===== src/rtl/fetch_queue.sv =====
// fetch_queue: PC register, 1-cycle instruction-memory request/response and a
// DEPTH-entry {pc,instr} prefetch FIFO presented to decode over valid/ready.
//   clk, rst (async, active-high)        enable: global step
//   redirect, redirect_target            flush queue, restart fetch at target
//   imem_req, imem_addr, imem_rdata      synchronous memory, data one cycle later
//   out_valid, out_ready, out_pc/instr   head of queue to decode
//   count, pc                            occupancy and next fetch PC
// Optional FETCH_PERF_EN: perf_fetched (pushes), perf_flushed (entries dropped).
module fetch_queue #(
  parameter int XLEN = 32,
  parameter int DEPTH = 4,
  parameter logic [XLEN-1:0] RESET_PC = '0
) (
  input  logic                       clk,
  input  logic                       rst,
  input  logic                       enable,
  input  logic                       redirect,
  input  logic [XLEN-1:0]            redirect_target,
  output logic                       imem_req,
  output logic [XLEN-1:0]            imem_addr,
  input  logic [31:0]                imem_rdata,
  output logic                       out_valid,
  input  logic                       out_ready,
  output logic [XLEN-1:0]            out_pc,
  output logic [31:0]                out_instr,
  output logic [$clog2(DEPTH):0]     count,
`ifdef FETCH_PERF_EN
  output logic [XLEN-1:0]            pc,
  output logic [31:0]                perf_fetched,
  output logic [31:0]                perf_flushed
`else
  output logic [XLEN-1:0]            pc
`endif
);
  localparam int AW = $clog2(DEPTH);
  localparam int CW = AW + 1;
  logic [XLEN-1:0] pc_q, pc_d, addr_q, addr_d;
  logic            inflight_q, inflight_d;
  logic [AW-1:0]   rd_q, rd_d, wr_q, wr_d;
  logic [CW-1:0]   count_q, count_d;
  logic [XLEN-1:0] pc_mem [DEPTH];
  logic [31:0]     ins_mem [DEPTH];
  logic            pop, push;
  logic [CW:0]     used;
  assign pop  = enable & (count_q != '0) & out_ready & ~redirect;
  // a redirect in the same cycle kills the arriving response
  assign push = inflight_q & ~redirect;
  // slots already promised: held entries plus the outstanding response, less this pop
  assign used = {1'b0, count_q} + (CW+1)'(inflight_q) - (CW+1)'(pop);
  // gated by rst so the request drops the moment reset asserts
  assign imem_req  = ~rst & enable & ~redirect & (used < (CW+1)'(DEPTH));
  assign imem_addr = pc_q;
  assign out_valid = count_q != '0;
  assign out_pc    = pc_mem[rd_q];
  assign out_instr = ins_mem[rd_q];
  assign count     = count_q;
  assign pc        = pc_q;
  always_comb begin
    pc_d       = redirect ? redirect_target & ~XLEN'(3) : imem_req ? pc_q + XLEN'(4) : pc_q;
    addr_d     = imem_req ? pc_q : addr_q;
    inflight_d = imem_req;
    rd_d       = redirect ? '0 : rd_q + AW'(pop);
    wr_d       = redirect ? '0 : wr_q + AW'(push);
    count_d    = redirect ? '0 : count_q + CW'(push) - CW'(pop);
  end
  always_ff @(posedge clk or posedge rst) begin
    if (rst) begin
      pc_q       <= RESET_PC;
      addr_q     <= RESET_PC;
      inflight_q <= 1'b0;
      rd_q       <= '0;
      wr_q       <= '0;
      count_q    <= '0;
    end else begin
      pc_q       <= pc_d;
      addr_q     <= addr_d;
      inflight_q <= inflight_d;
      rd_q       <= rd_d;
      wr_q       <= wr_d;
      count_q    <= count_d;
    end
  end
  // storage needs no reset: entries are only visible while count covers them
  always_ff @(posedge clk) begin
    if (push) begin
      pc_mem[wr_q]  <= addr_q;
      ins_mem[wr_q] <= imem_rdata;
    end
  end
`ifdef FETCH_PERF_EN
  logic [31:0] perf_fetched_q, perf_flushed_q;
  assign perf_fetched = perf_fetched_q;
  assign perf_flushed = perf_flushed_q;
  always_ff @(posedge clk or posedge rst) begin
    if (rst) begin
      perf_fetched_q <= '0;
      perf_flushed_q <= '0;
    end else begin
      perf_fetched_q <= perf_fetched_q + 32'(push);
      perf_flushed_q <= redirect ? perf_flushed_q + 32'(count_q) + 32'(inflight_q) : perf_flushed_q;
    end
  end
`endif
endmodule


===== config.mk =====
export PLATFORM = ihp-sg13g2
export DESIGN_NAME = fetch_queue
export DESIGN_NICKNAME = d
export VERILOG_FILES = /design/src/rtl/fetch_queue.sv
export SDC_FILE = /design/constraint.sdc
export NUM_CORES = 1
export LEC_CHECK = 0
export BUFFER_PORTS_ARGS = -buffer_cell sg13g2_buf_4
export CORE_MARGIN = 25
export CORE_UTILIZATION = 50
export CTS_BUF_LIST = sg13g2_buf_16
export CTS_CLUSTER_SIZE = 8
export DETAILED_ROUTE_END_ITERATION = 8
export PLACE_DENSITY = 0.73
export SLEW_MARGIN = 30
export SYNTH_ARGS = -nofsm -noshare
export SYNTH_HDL_FRONTEND = slang
export SYNTH_SLANG_ARGS = --single-unit

===== constraint.sdc =====
create_clock -name clk -period 3.4 [get_ports clk]
set_input_delay 0.34 -clock clk [delete_from_list [all_inputs] [get_ports clk]]
set_output_delay 0.34 -clock clk [all_outputs]
set_load 0.1 [all_outputs]

===== ihp-sg13g2_excerpts/config.mk =====
# Excerpt of ihp-sg13g2/config.mk
# The design's config.mk overrides what is set with ?=.
export DONT_USE_CELLS += \
sg13g2_lgcp_1 \
sg13g2_sighold \
sg13g2_slgcp_1 \
sg13g2_dfrbp_2
export CORE_MARGIN ?= 17.5
export PLACE_DENSITY ?= 0.65
export MIN_ROUTING_LAYER    ?= Metal2
export MAX_ROUTING_LAYER    ?= Metal5

===== ihp-sg13g2_excerpts/tech.lef =====
# Excerpt of ihp-sg13g2/lef/sg13g2_tech.lef
LAYER Metal2
  TYPE ROUTING ;
  DIRECTION VERTICAL ;
  PITCH 0.48 ;
  WIDTH 0.20 ;
END Metal2
LAYER Metal3
  TYPE ROUTING ;
  DIRECTION HORIZONTAL ;
  PITCH 0.42 ;
  WIDTH 0.20 ;
END Metal3
LAYER Metal4
  TYPE ROUTING ;
  DIRECTION VERTICAL ;
  PITCH 0.48 ;
  WIDTH 0.20 ;
END Metal4
LAYER Metal5
  TYPE ROUTING ;
  DIRECTION HORIZONTAL ;
  PITCH 0.42 ;
  WIDTH 0.20 ;
END Metal5
# Excerpt of ihp-sg13g2/lef/sg13g2_stdcell.lef
SITE CoreSite
  CLASS CORE ;
  SIZE 0.48 BY 3.78 ;
END CoreSite

===== ihp-sg13g2_excerpts/setRC.tcl =====
# Excerpt of ihp-sg13g2/setRC.tcl
# Resistance in kohm and capacitance in pF, per um of wire. Final timing uses extracted values instead.
set_layer_rc -layer Metal2 -resistance 2.53519E-03 -capacitance 1.69121E-04
set_layer_rc -layer Metal3 -resistance 1.54329E-03 -capacitance 1.82832E-04
set_layer_rc -layer Metal4 -resistance 6.31424E-04 -capacitance 1.66454E-04
set_layer_rc -layer Metal5 -resistance 6.84051E-04 -capacitance 8.57431E-05
set_wire_rc -signal -resistance 2.07259E-03 -capacitance 1.73072E-04
set_wire_rc -clock -resistance 2.48603E-03 -capacitance 1.44812E-04

===== ihp-sg13g2_excerpts/cells.lib =====
/* Parts of the Liberty data used for synthesis and timing (excerpt, values as in the source). It
   holds, for a selection of cell families, the type with the most instances after synthesis of the
   first run. It also covers part of the worst setup path after synthesis of the first run. Some of
   that path's arcs have their delay table, with only the index points near the path's slews and
   loads. Further tables are examples, with their first few index points only. Everything else is
   left out. */
/* ihp-sg13g2/lib/sg13g2_stdcell_typ_1p20V_25C.lib */
library (sg13g2_stdcell_typ_1p20V_25C) {
  delay_model : table_lookup;
  capacitive_load_unit (1,pf);
  leakage_power_unit : "1pW";
  time_unit : "1ns";
  voltage_unit : "1V";
  input_threshold_pct_fall : 50;
  input_threshold_pct_rise : 50;
  nom_temperature : 25;
  nom_voltage : 1.2;
  output_threshold_pct_fall : 50;
  output_threshold_pct_rise : 50;
  slew_lower_threshold_pct_fall : 20;
  slew_lower_threshold_pct_rise : 20;
  slew_upper_threshold_pct_fall : 80;
  slew_upper_threshold_pct_rise : 80;
  operating_conditions (sg13g2_stdcell_typ_1p20V_25C) {
    process : 1;
    temperature : 25;
    voltage : 1.2;
  }
  power_lut_template (POWER_7x7ds1) {
    variable_1 : input_transition_time;
    variable_2 : total_output_net_capacitance;
  }
  lu_table_template (TIMING_DELAY_7x7ds1) {
    variable_1 : input_net_transition;
    variable_2 : total_output_net_capacitance;
  }
  power_lut_template (passive_POWER_7x1ds1) {
    variable_1 : input_transition_time;
  }
  cell (sg13g2_buf_1) {
    area : 7.2576;
    cell_leakage_power : 110.317;
    pin (X) {
      direction : "output";
      function : "A";
    }
    pin (A) {
      direction : "input";
      capacitance : 0.00226339;
    }
  }
  cell (sg13g2_buf_8) {
    area : 23.5872;
    pin (X) {
      direction : "output";
      function : "A";
      timing () {
        related_pin : "A";
        timing_sense : positive_unate;
        timing_type : combinational;
        cell_rise (TIMING_DELAY_7x7ds1) {
          index_1 ("0.174, 0.3294, 0.6408");
          index_2 ("0.001, 0.1872");
          values ( \
            "0.118276, 0.194256", \
            "0.153844, 0.234287", \
            "0.202884, 0.292883" \
          );
        }
      }
    }
    pin (A) {
      direction : "input";
      capacitance : 0.00856578;
    }
  }
  cell (sg13g2_dfrbpq_1) {
    area : 48.9888;
    cell_leakage_power : 510.516;
    pin (Q) {
      direction : "output";
      function : "IQ";
      timing () {
        related_pin : "CLK";
        timing_sense : non_unate;
        timing_type : rising_edge;
        cell_rise (TIMING_DELAY_7x7ds1) {
          index_1 ("0.0186, 0.0966, 0.174");
          index_2 ("0.108, 0.18");
          values ( \
            "0.456284, 0.655461", \
            "0.494267, 0.693571", \
            "0.519756, 0.718981" \
          );
        }
      }
    }
    pin (CLK) {
      direction : "input";
      capacitance : 0.00276968;
      internal_power () {
        rise_power (passive_POWER_7x1ds1) {
          index_1 ("0.0186, 0.0966");
          values ( \
            "0.0110468, 0.0106605" \
          );
        }
      }
    }
    pin (D) {
      direction : "input";
      capacitance : 0.00141962;
    }
    pin (RESET_B) {
      direction : "input";
      capacitance : 0.00508666;
    }
    ff (IQ,IQN) {
      clear : "RESET_B'";
      clocked_on : "CLK";
      next_state : "D";
    }
  }
  cell (sg13g2_mux2_1) {
    area : 18.144;
    cell_leakage_power : 246.339;
    pin (X) {
      direction : "output";
      function : "(!S*A0)+(S*A1)";
      internal_power () {
        related_pin : "S";
        rise_power (POWER_7x7ds1) {
          index_1 ("0.0186, 0.0966");
          index_2 ("0.001, 0.0234");
          values ( \
            "0.00907677, 0.00945737", \
            "0.00898543, 0.00934673" \
          );
        }
      }
    }
    pin (A0) {
      direction : "input";
      capacitance : 0.00278055;
    }
    pin (A1) {
      direction : "input";
      capacitance : 0.00288461;
    }
    pin (S) {
      direction : "input";
      capacitance : 0.00505031;
    }
  }
  cell (sg13g2_nand3_1) {
    area : 9.072;
    cell_leakage_power : 87.1848;
    pin (Y) {
      direction : "output";
      function : "!(A*B*C)";
      timing () {
        related_pin : "B";
        timing_sense : negative_unate;
        timing_type : combinational;
        cell_rise (TIMING_DELAY_7x7ds1) {
          index_1 ("0.0186, 0.0966");
          index_2 ("0.001, 0.0234");
          values ( \
            "0.0295372, 0.0930953", \
            "0.057047, 0.136423" \
          );
        }
      }
    }
    pin (A) {
      direction : "input";
      capacitance : 0.00287977;
    }
    pin (B) {
      direction : "input";
      capacitance : 0.00300949;
    }
    pin (C) {
      direction : "input";
      capacitance : 0.00297917;
    }
  }
  cell (sg13g2_o21ai_1) {
    area : 9.072;
    cell_leakage_power : 126.64;
    pin (Y) {
      direction : "output";
      function : "!((A1+A2)*B1)";
    }
    pin (A1) {
      direction : "input";
      capacitance : 0.00337155;
    }
    pin (A2) {
      direction : "input";
      capacitance : 0.0033406;
    }
    pin (B1) {
      direction : "input";
      capacitance : 0.00320963;
    }
  }
  cell (sg13g2_or4_1) {
    area : 14.5152;
    pin (X) {
      direction : "output";
      function : "(A+B+C+D)";
      timing () {
        related_pin : "D";
        timing_sense : positive_unate;
        timing_type : combinational;
        cell_fall (TIMING_DELAY_7x7ds1) {
          index_1 ("0.0186, 0.0966");
          index_2 ("0.001, 0.0234, 0.039");
          values ( \
            "0.140717, 0.227439, 0.269335", \
            "0.166576, 0.253652, 0.295168" \
          );
        }
      }
    }
    pin (A) {
      direction : "input";
      capacitance : 0.00258785;
    }
    pin (B) {
      direction : "input";
      capacitance : 0.00249715;
    }
    pin (C) {
      direction : "input";
      capacitance : 0.00246439;
    }
    pin (D) {
      direction : "input";
      capacitance : 0.00238229;
    }
  }
}

## Cells and area after synthesis of the first run, for the excerpt's cell types

Cells by type:

| cell | count | area of all instances (sq um) |
|---|---|---|
| dfrbpq_1 | 316 | 15480.5 |
| mux2_1 | 278 | 5044.0 |
| buf_1 | 63 | 457.2 |
| nand3_1 | 44 | 399.2 |
| o21ai_1 | 34 | 308.4 |
| or4_1 | 14 | 203.2 |
| buf_8 | 4 | 94.3 |
| types not in the excerpt (23) | 275 | 4374.3 |
| all cells | 1028 | 26361.2 |

## Worst setup path after synthesis of the first run, arc by arc

OpenSTA, ideal clock, no wires.

| launch | value |
|---|---|
| path type | register -> register |
| launch clock arrival | 0.0000 ns |

Arcs:

| cell | timing arc | transitions | input transition (ns) | fanout | output load (pF) | arc delay (ns) |
|---|---|---|---|---|---|---|
| dfrbpq_1 | CLK to Q | rise to rise | 0.0000 | 3 | 0.1110 | 0.4555 |
| buf_8 | A to X | rise to rise | 0.4543 | 6 | 0.0200 | 0.1821 |
| nand3_1 | A to Y | rise to fall | 0.0428 | 1 | 0.0022 | 0.0596 |
| buf_1 | A to X | fall to fall | 0.1036 | 5 | 0.0170 | 0.1279 |
| or4_1 | B to X | fall to fall | 0.0625 | 1 | 0.0036 | 0.2061 |
| buf_4 | A to X | fall to fall | 0.0461 | 8 | 0.0231 | 0.0910 |
| or3_1 | A to X | fall to fall | 0.0333 | 1 | 0.0022 | 0.1422 |
| buf_1 | A to X | fall to fall | 0.0321 | 4 | 0.0111 | 0.0833 |
| or4_1 | D to X | fall to fall | 0.0441 | 1 | 0.0029 | 0.1565 |
| nand3_1 | B to Y | fall to rise | 0.0418 | 1 | 0.0014 | 0.0390 |

| end of the path | value |
|---|---|
| arrival | 1.5432 ns |
| required time | 3.2805 ns |
| setup slack | 1.7373 ns |

==> impl_metrics.env, run 1 <==
export IMPL_status="finished clean"
export IMPL_fin_tns_setup_ps=0
export IMPL_pwr_share_seq=0.522
export IMPL_rsz0062_at_grt="no"
export IMPL_hold_buffers=0
export IMPL_powerDensity_nw_per_um2=345
export IMPL_combPwrFrac=0.198
export IMPL_worst_path_max_fanout=8
export IMPL_cts_resized=0
export IMPL_netlist_top_cells_area="dfrbpq_1 59%, mux2_1 19%, mux4_1 9.0%"
export IMPL_place_area_um2=30700
export IMPL_clockRootBuffer="buf_16"
export IMPL_whs_path_depth=3
export IMPL_synthToLayoutAreaGrowth_pct=24.9
export IMPL_ys_types=30
export IMPL_netlist_area_um2=26400
export IMPL_io_pins=202
export IMPL_switchingPower_uw=2790
export IMPL_post_route_period_util=0.616
export IMPL_cp_end_kind="output pin"
export IMPL_insertion_delay_ps=260
export IMPL_cp_start_kind="flop"
export IMPL_layout_common_cells="316 x dfrbpq_1, 278 x mux2_1, 248 x tiehi, 193 x buf_4, 92 x buf_1"
export IMPL_avgSynthCellArea_um2=25.6
export IMPL_min_period_ps=2090
export IMPL_avgViaCountPerCell=5.96
export IMPL_slew_viol_final=0
export IMPL_cts_setup_buffers=0
export IMPL_fin_ws_ps=1310
export IMPL_place_hpwl_um=37600
export IMPL_place_congestion=0.568
export IMPL_yosysTopAreaCell="dfrbpq_1"
export IMPL_final_common_cell="dfrbpq_1"
export IMPL_pre_cts_ws_ps=1110
export IMPL_synth_top_area_share=0.587
export IMPL_p_leak_uw=1.44
export IMPL_required_ps=3060
export IMPL_synth_ff_type="dfrbpq_1"
export IMPL_syn_instance_count=1028
export IMPL_cts_sinks=316
export IMPL_clockPowerShare=0.280
export IMPL_tightest_slew_ps=605
export IMPL_hold_viol_final=0
export IMPL_clkTransAtPathRegs_ps=20
export IMPL_grt_pass1_vias=9818
export IMPL_arrival_ps=1750
export IMPL_grt_pass1_wl_um=74400
export IMPL_r2r_cells=8
export IMPL_taps=0
export IMPL_hp_class="input port to flop"
export IMPL_dr_pass1_iters=5
export IMPL_diodes=0
export IMPL_cts_tree="done"
export IMPL_power_internal_uw=8570
export IMPL_die_h_um=280
export IMPL_drv_cap=0
export IMPL_vias=8970
export IMPL_seq_area_frac_synth=0.587
export IMPL_fin_area_um2=32900
export IMPL_nets=1576
export IMPL_core_area_um2=51900
export IMPL_port_buffers=193
export IMPL_fmax_mhz=478
export IMPL_die_area_um2=78200
export IMPL_overflow=0
export IMPL_worstPathCellList="buf_2 > buf_1 > mux4_1 > buf_4"
export IMPL_die_width_um=280
export IMPL_routed_wl_um=49200
export IMPL_track_usage=0.0826
export IMPL_fanout_violations=0
export IMPL_antenna_found_initial=0
export IMPL_worstSetupPathType="flop to output pin"
export IMPL_ir_drop_mv=5.54
export IMPL_setup_viol_count_final=0
export IMPL_drc=0
export IMPL_postRouteAntennaNets=0
export IMPL_slew_headroom=0.759
export IMPL_core_rowCount=60
export IMPL_cts_max_level=3
export IMPL_switching_share=0.246
export IMPL_cp_slowest_stage_delay_ps=380
export IMPL_max_clock_path_buffers=3
export IMPL_fin_skew_ps=5.45
export IMPL_initial_core_util=0.508
export IMPL_slowest_stage="buf_1"
export IMPL_ys_ff_latch=316
export IMPL_grt_max_degree=9
export IMPL_drive_gt1_frac=0.167
export IMPL_cts_buffers=49
export IMPL_routedWlPerCell_um=32.7
export IMPL_yosysWarnings=1
export IMPL_finish_utilization=0.634
export IMPL_drt_iter0_markers=431
## metal layers
| layer | vias to the layer above | wire length [um] | global-route usage |
|---|---|---|---|
| Metal1 | 4748 | - | - |
| Metal2 | 4099 | 26700 | 0.205 |
| Metal3 | 123 | 21900 | 0.132 |
| Metal4 | 0 | 652 | 0.000553 |
| Metal5 | - | 0 | 0 |
## worst max-delay path, delay by kind of cell, from the launching register on
kind     cells  cell delay [ps]
buf+inv      3              820
mux          1              370
flops        1              300
## per-stage QoR
| stage | cells | total power (uW) | hold WS, ps |
|---|---|---|---|
| after floorplan | 1280 | 7590 | 299 |
| after global placement | 1456 | 8210 | 308 |
| after detailed placement | 1456 | 8240 | 309 |
| after CTS | 1506 | 11400 | 217 |
| after global routing | 1506 | 11700 | 215 |
| final | 1506 | 11400 | 243 |
## power by group through the flow
stage,logic (uW),registers [uW],clock network [uW]
floorplan,1600,5990,0
global placement,2260,5950,0
detailed placement,2270,5970,0
CTS,2280,5930,3210
global route,2360,5980,3340
finish,2250,5930,3180
## final timing paths
path / from / end / slack [ps]
max: rd_q[0] / out_pc[9] / 1310
min: redirect_target[4] / imem_addr[4] / 240
max reg2reg: inflight_q / imem_addr[23] / 1450
min reg2reg: ins_mem[1][24] / ins_mem[1][24] / 310
max in group asynchronous: rst / addr_q[13] / 2130
min in group asynchronous: rst / rd_q[1] / 460
## registers in the layout (all words and copies together), names as in the netlist
signal and flops:
pc_mem 120, addr_q 30, ins_mem 128, inflight_q 1, count 3, wr_q 2
rd_q 2, imem_addr 30
## cell type report
class                   instances  area (um2)
clock inverters                 1        10.9
tie cells                     254        1840
flip-flops and latches        316       15500
inverters                      12        65.3
repair buffers                291        3520
fillers                      2339       19000
clock buffers                  49        2220
multi-input cells             583        9780
## kinds of logic after synthesis
group,after synthesis,share of synthesized area
muxes,340,0.281
DFF,316,0.587
and+or+nand+nor,183,0.0660
buffers and inverters,127,0.0414
AOI/OAI and AO/OA,46,0.0162
xor gates and xnor gates,14,0.00771
other,2,0.000551
## cells in the mapped netlist, types with 8 or more instances
cell type	number
buf_1	63
buf_2	41
dfrbpq_1	316
inv_1	12
mux2_1	278
mux4_1	62
nand2_1	35
nand3_1	44
nand4_1	13
nor2_1	19
nor2b_1	19
nor3_1	9
o21ai_1	34
or4_1	14
xor2_1	8
Power figures use the tool's default switching activity.
==> run 2: changes to the inputs <==
Settings changed: ABC_AREA set to 1.
Clock period 3.4 ns to 2.2 ns, I/O delays scaled along.
==> impl_metrics.env, run 2 <==
export IMPL_status="finished clean"
export IMPL_multi_input_area_um2=8960
export IMPL_drive_gt1_frac=0.128
export IMPL_ir_drop_mv=17.4
export IMPL_clkTransAtPathRegs_ps=20
export IMPL_cp_start_kind="flop"
export IMPL_port_buffers=193
export IMPL_hp_class="input port to flop"
export IMPL_netlist_top_cells_area="dfrbpq_1 59%, nand2_1 13%, o21ai_1 10%"
export IMPL_rrSetupSlack_ps=9
export IMPL_cts_buffers=49
export IMPL_routedWlPerCell_um=23.8
export IMPL_yosysTopAreaCell="dfrbpq_1"
export IMPL_seq_area_um2=15500
export IMPL_grt_pass1_wl_um=81400
export IMPL_metal2_usage=0.203
export IMPL_worstSetupPathType="flop to flop"
export IMPL_fanout_violations=0
export IMPL_cts_tree="done"
export IMPL_routed_wl_um=51900
export IMPL_cts_sinks=316
export IMPL_vias=12113
export IMPL_rsz0062_at_grt="yes"
export IMPL_dr_pass1_iters=4
export IMPL_crit_top_cell="nor3_2"
export IMPL_yosysWarnings=1
export IMPL_reg2reg_to="imem_addr[31]"
export IMPL_drc=0
export IMPL_io_pins=202
export IMPL_avgSynthCellArea_um2=16.0
export IMPL_fmax_mhz=456
export IMPL_arrival_ps=2330
export IMPL_pre_cts_ws_ps=46.9
export IMPL_tightest_slew_ps=334
export IMPL_diodes=0
export IMPL_die_width_um=279
export IMPL_powerDensity_nw_per_um2=525
export IMPL_final_common_cell="nand2_1"
export IMPL_synth_ff_type="dfrbpq_1"
export IMPL_slowest_stage="dfrbpq_2"
export IMPL_busiest_layer="Metal2"
export IMPL_worst_path_max_fanout=4
export IMPL_ys_top_cells_by_count="455 x nand2_1, 316 x dfrbpq_1, 293 x o21ai_1, 150 x buf_1, 138 x a21oi_1"
export IMPL_postRouteAntennaNets=0
export IMPL_wl_metal3_um=24300
export IMPL_dpl_cell_count=2123
export IMPL_hold_buffers=0
export IMPL_gr_usage_metal3=0.147
export IMPL_syn_instance_count=1631
export IMPL_synthToLayoutAreaGrowth_pct=28.2
export IMPL_largest_register="ins_mem"
export IMPL_core_area_um2=51700
export IMPL_post_route_period_util=0.996
export IMPL_slew_headroom=0.867
export IMPL_slew_viol_final=0
export IMPL_path_buf_inv=1
export IMPL_drt_iter0_markers=573
export IMPL_fin_cells=2185
export IMPL_nets=2255
export IMPL_p_leak_uw=1.35
export IMPL_whs_path_depth=3
export IMPL_grt_pass1_vias=12499
export IMPL_wl_metal2_um=26500
export IMPL_seq_area_frac_synth=0.592
export IMPL_required_ps=2340
export IMPL_layout_common_cells="453 x nand2_1, 306 x dfrbpq_1, 293 x o21ai_1, 248 x tiehi, 198 x buf_1"
export IMPL_cp_startpoint="imem_addr[5]"
export IMPL_largest_reg_flops=128
export IMPL_drv_cap=0
export IMPL_min_period_ps=2190
export IMPL_ys_ff_latch=316
export IMPL_hold_viol_final=0
export IMPL_antenna_found_initial=0
export IMPL_cp_slowest_stage_delay_ps=210
export IMPL_setup_viol_count_final=0
export IMPL_worstPathCellList="inv_2 > nor3_2 > nand4_1 > nor3_2 > nand4_1 > nor3_2 > nand4_1 > nor3_2 > nand4_1 > nor3_2 > nand3_1 > nor3_2 > nand2_2 > nand2_1 > nand3_1 > nand2_1"
export IMPL_cp_end_kind="flop"
export IMPL_n_fill_cell=2601
export IMPL_core_rowCount=60
export IMPL_reg2reg_from="imem_addr[5]"
export IMPL_synth_top_area_share=0.592
export IMPL_insertion_delay_ps=260
export IMPL_r2r_cells=16
export IMPL_die_area_um2=77700
export IMPL_reg_largest_list="ins_mem x128, pc_mem x120"
export IMPL_place_hpwl_um=40200
export IMPL_track_usage=0.0863
export IMPL_die_h_um=279
export IMPL_clockRootBuffer="buf_16"
export IMPL_finish_utilization=0.648
export IMPL_fin_tns_setup_ps=0
export IMPL_metal4_length_um=1070
export IMPL_taps=0
export IMPL_fin_skew_ps=4.25
export IMPL_synth_most_common_cell="nand2_1"
export IMPL_place_congestion=0.552
export IMPL_ys_types=25
export IMPL_path_delay_family="simple AND/OR/NAND/NOR gates"
export IMPL_cts_max_level=3
export IMPL_grt_max_degree=9
export IMPL_initial_core_util=0.506
export IMPL_fin_ws_ps=8.90
export IMPL_hold_end="imem_addr[2]"
export IMPL_metal4_usage=0.000500
export IMPL_hold_path_startpoint="redirect_target[2]"
export IMPL_netlist_area_um2=26100
export IMPL_overflow=0
export IMPL_avgViaCountPerCell=5.54
export IMPL_max_clock_path_buffers=3
-- run 2: metal layers --
| layer | share of wire | vias up |
|---|---|---|
| Metal4 | 0.021 | 2 |
| Metal2 | 0.51 | 5430 |
| Metal1 | - | 6496 |
| Metal5 | 0.000039 | - |
| Metal3 | 0.47 | 185 |
-- run 2: tightest hold or removal path: stages --
cell	delay [ps]
buf_4	60
nand2_1	40
o21ai_1	40
-- run 2: kinds of logic after synthesis --
group / share of synthesized area
and+or+nand+nor: 0.154
AOI/OAI and AO/OA: 0.183
DFF: 0.592
buffers and inverters: 0.0654
xor gates and xnor gates: 0.00500
other: 0.000555
-- run 2: layout make-up --
class | instances | share of cell area
Tie cell | 254 | 0.0550
Timing Repair Buffer | 403 | 0.130
Clock inverter | 1 | 0.000325
Sequential cell | 316 | 0.462
Clock buffer | 49 | 0.0663
Inverter | 111 | 0.0185
Multi-Input combinational cell | 1051 | 0.267
-- run 2: how the worst max path moves through the flow --
| stage | end | slack, ps | depth (start not counted) |
|---|---|---|---|
| finish | imem_addr[31] | 9 | 16 |
| floorplan | imem_addr[31] | -410 | 16 |
| global placement | imem_addr[31] | 70 | 16 |
| detailed placement | imem_addr[31] | 50 | 16 |
| global route | imem_addr[31] | -210 | 16 |
| CTS | imem_addr[31] | 20 | 16 |
-- run 2: where the power goes --
group | switching, uW | internal (uW) | total, uW
Sequential | 294 | 8810 | 9100
Combinational | 2660 | 937 | 3600
Clock | 1650 | 3240 | 4900
Total | 4610 | 13000 | 17600
-- run 2: timing repair --
item | in CTS | in global routing
setup buffers | 0 | 12
endpoints found under the setup margin | 0 | 38
gates resized for setup | 0 | 4
-- run 2: stage by stage --
| stage | instance area (um2) | total power (uW) | hold slack [ps] |
|---|---|---|---|
| 3_5_place_dp | 31200 | 12800 | 281 |
| 4_1_cts | 33400 | 17700 | 99.8 |
| 2_1_floorplan | 28000 | 11700 | 268 |
| 3_3_place_gp | 31200 | 12700 | 277 |
| 6_report | 33500 | 17600 | 135 |
| 5_1_grt | 33500 | 18100 | 117 |
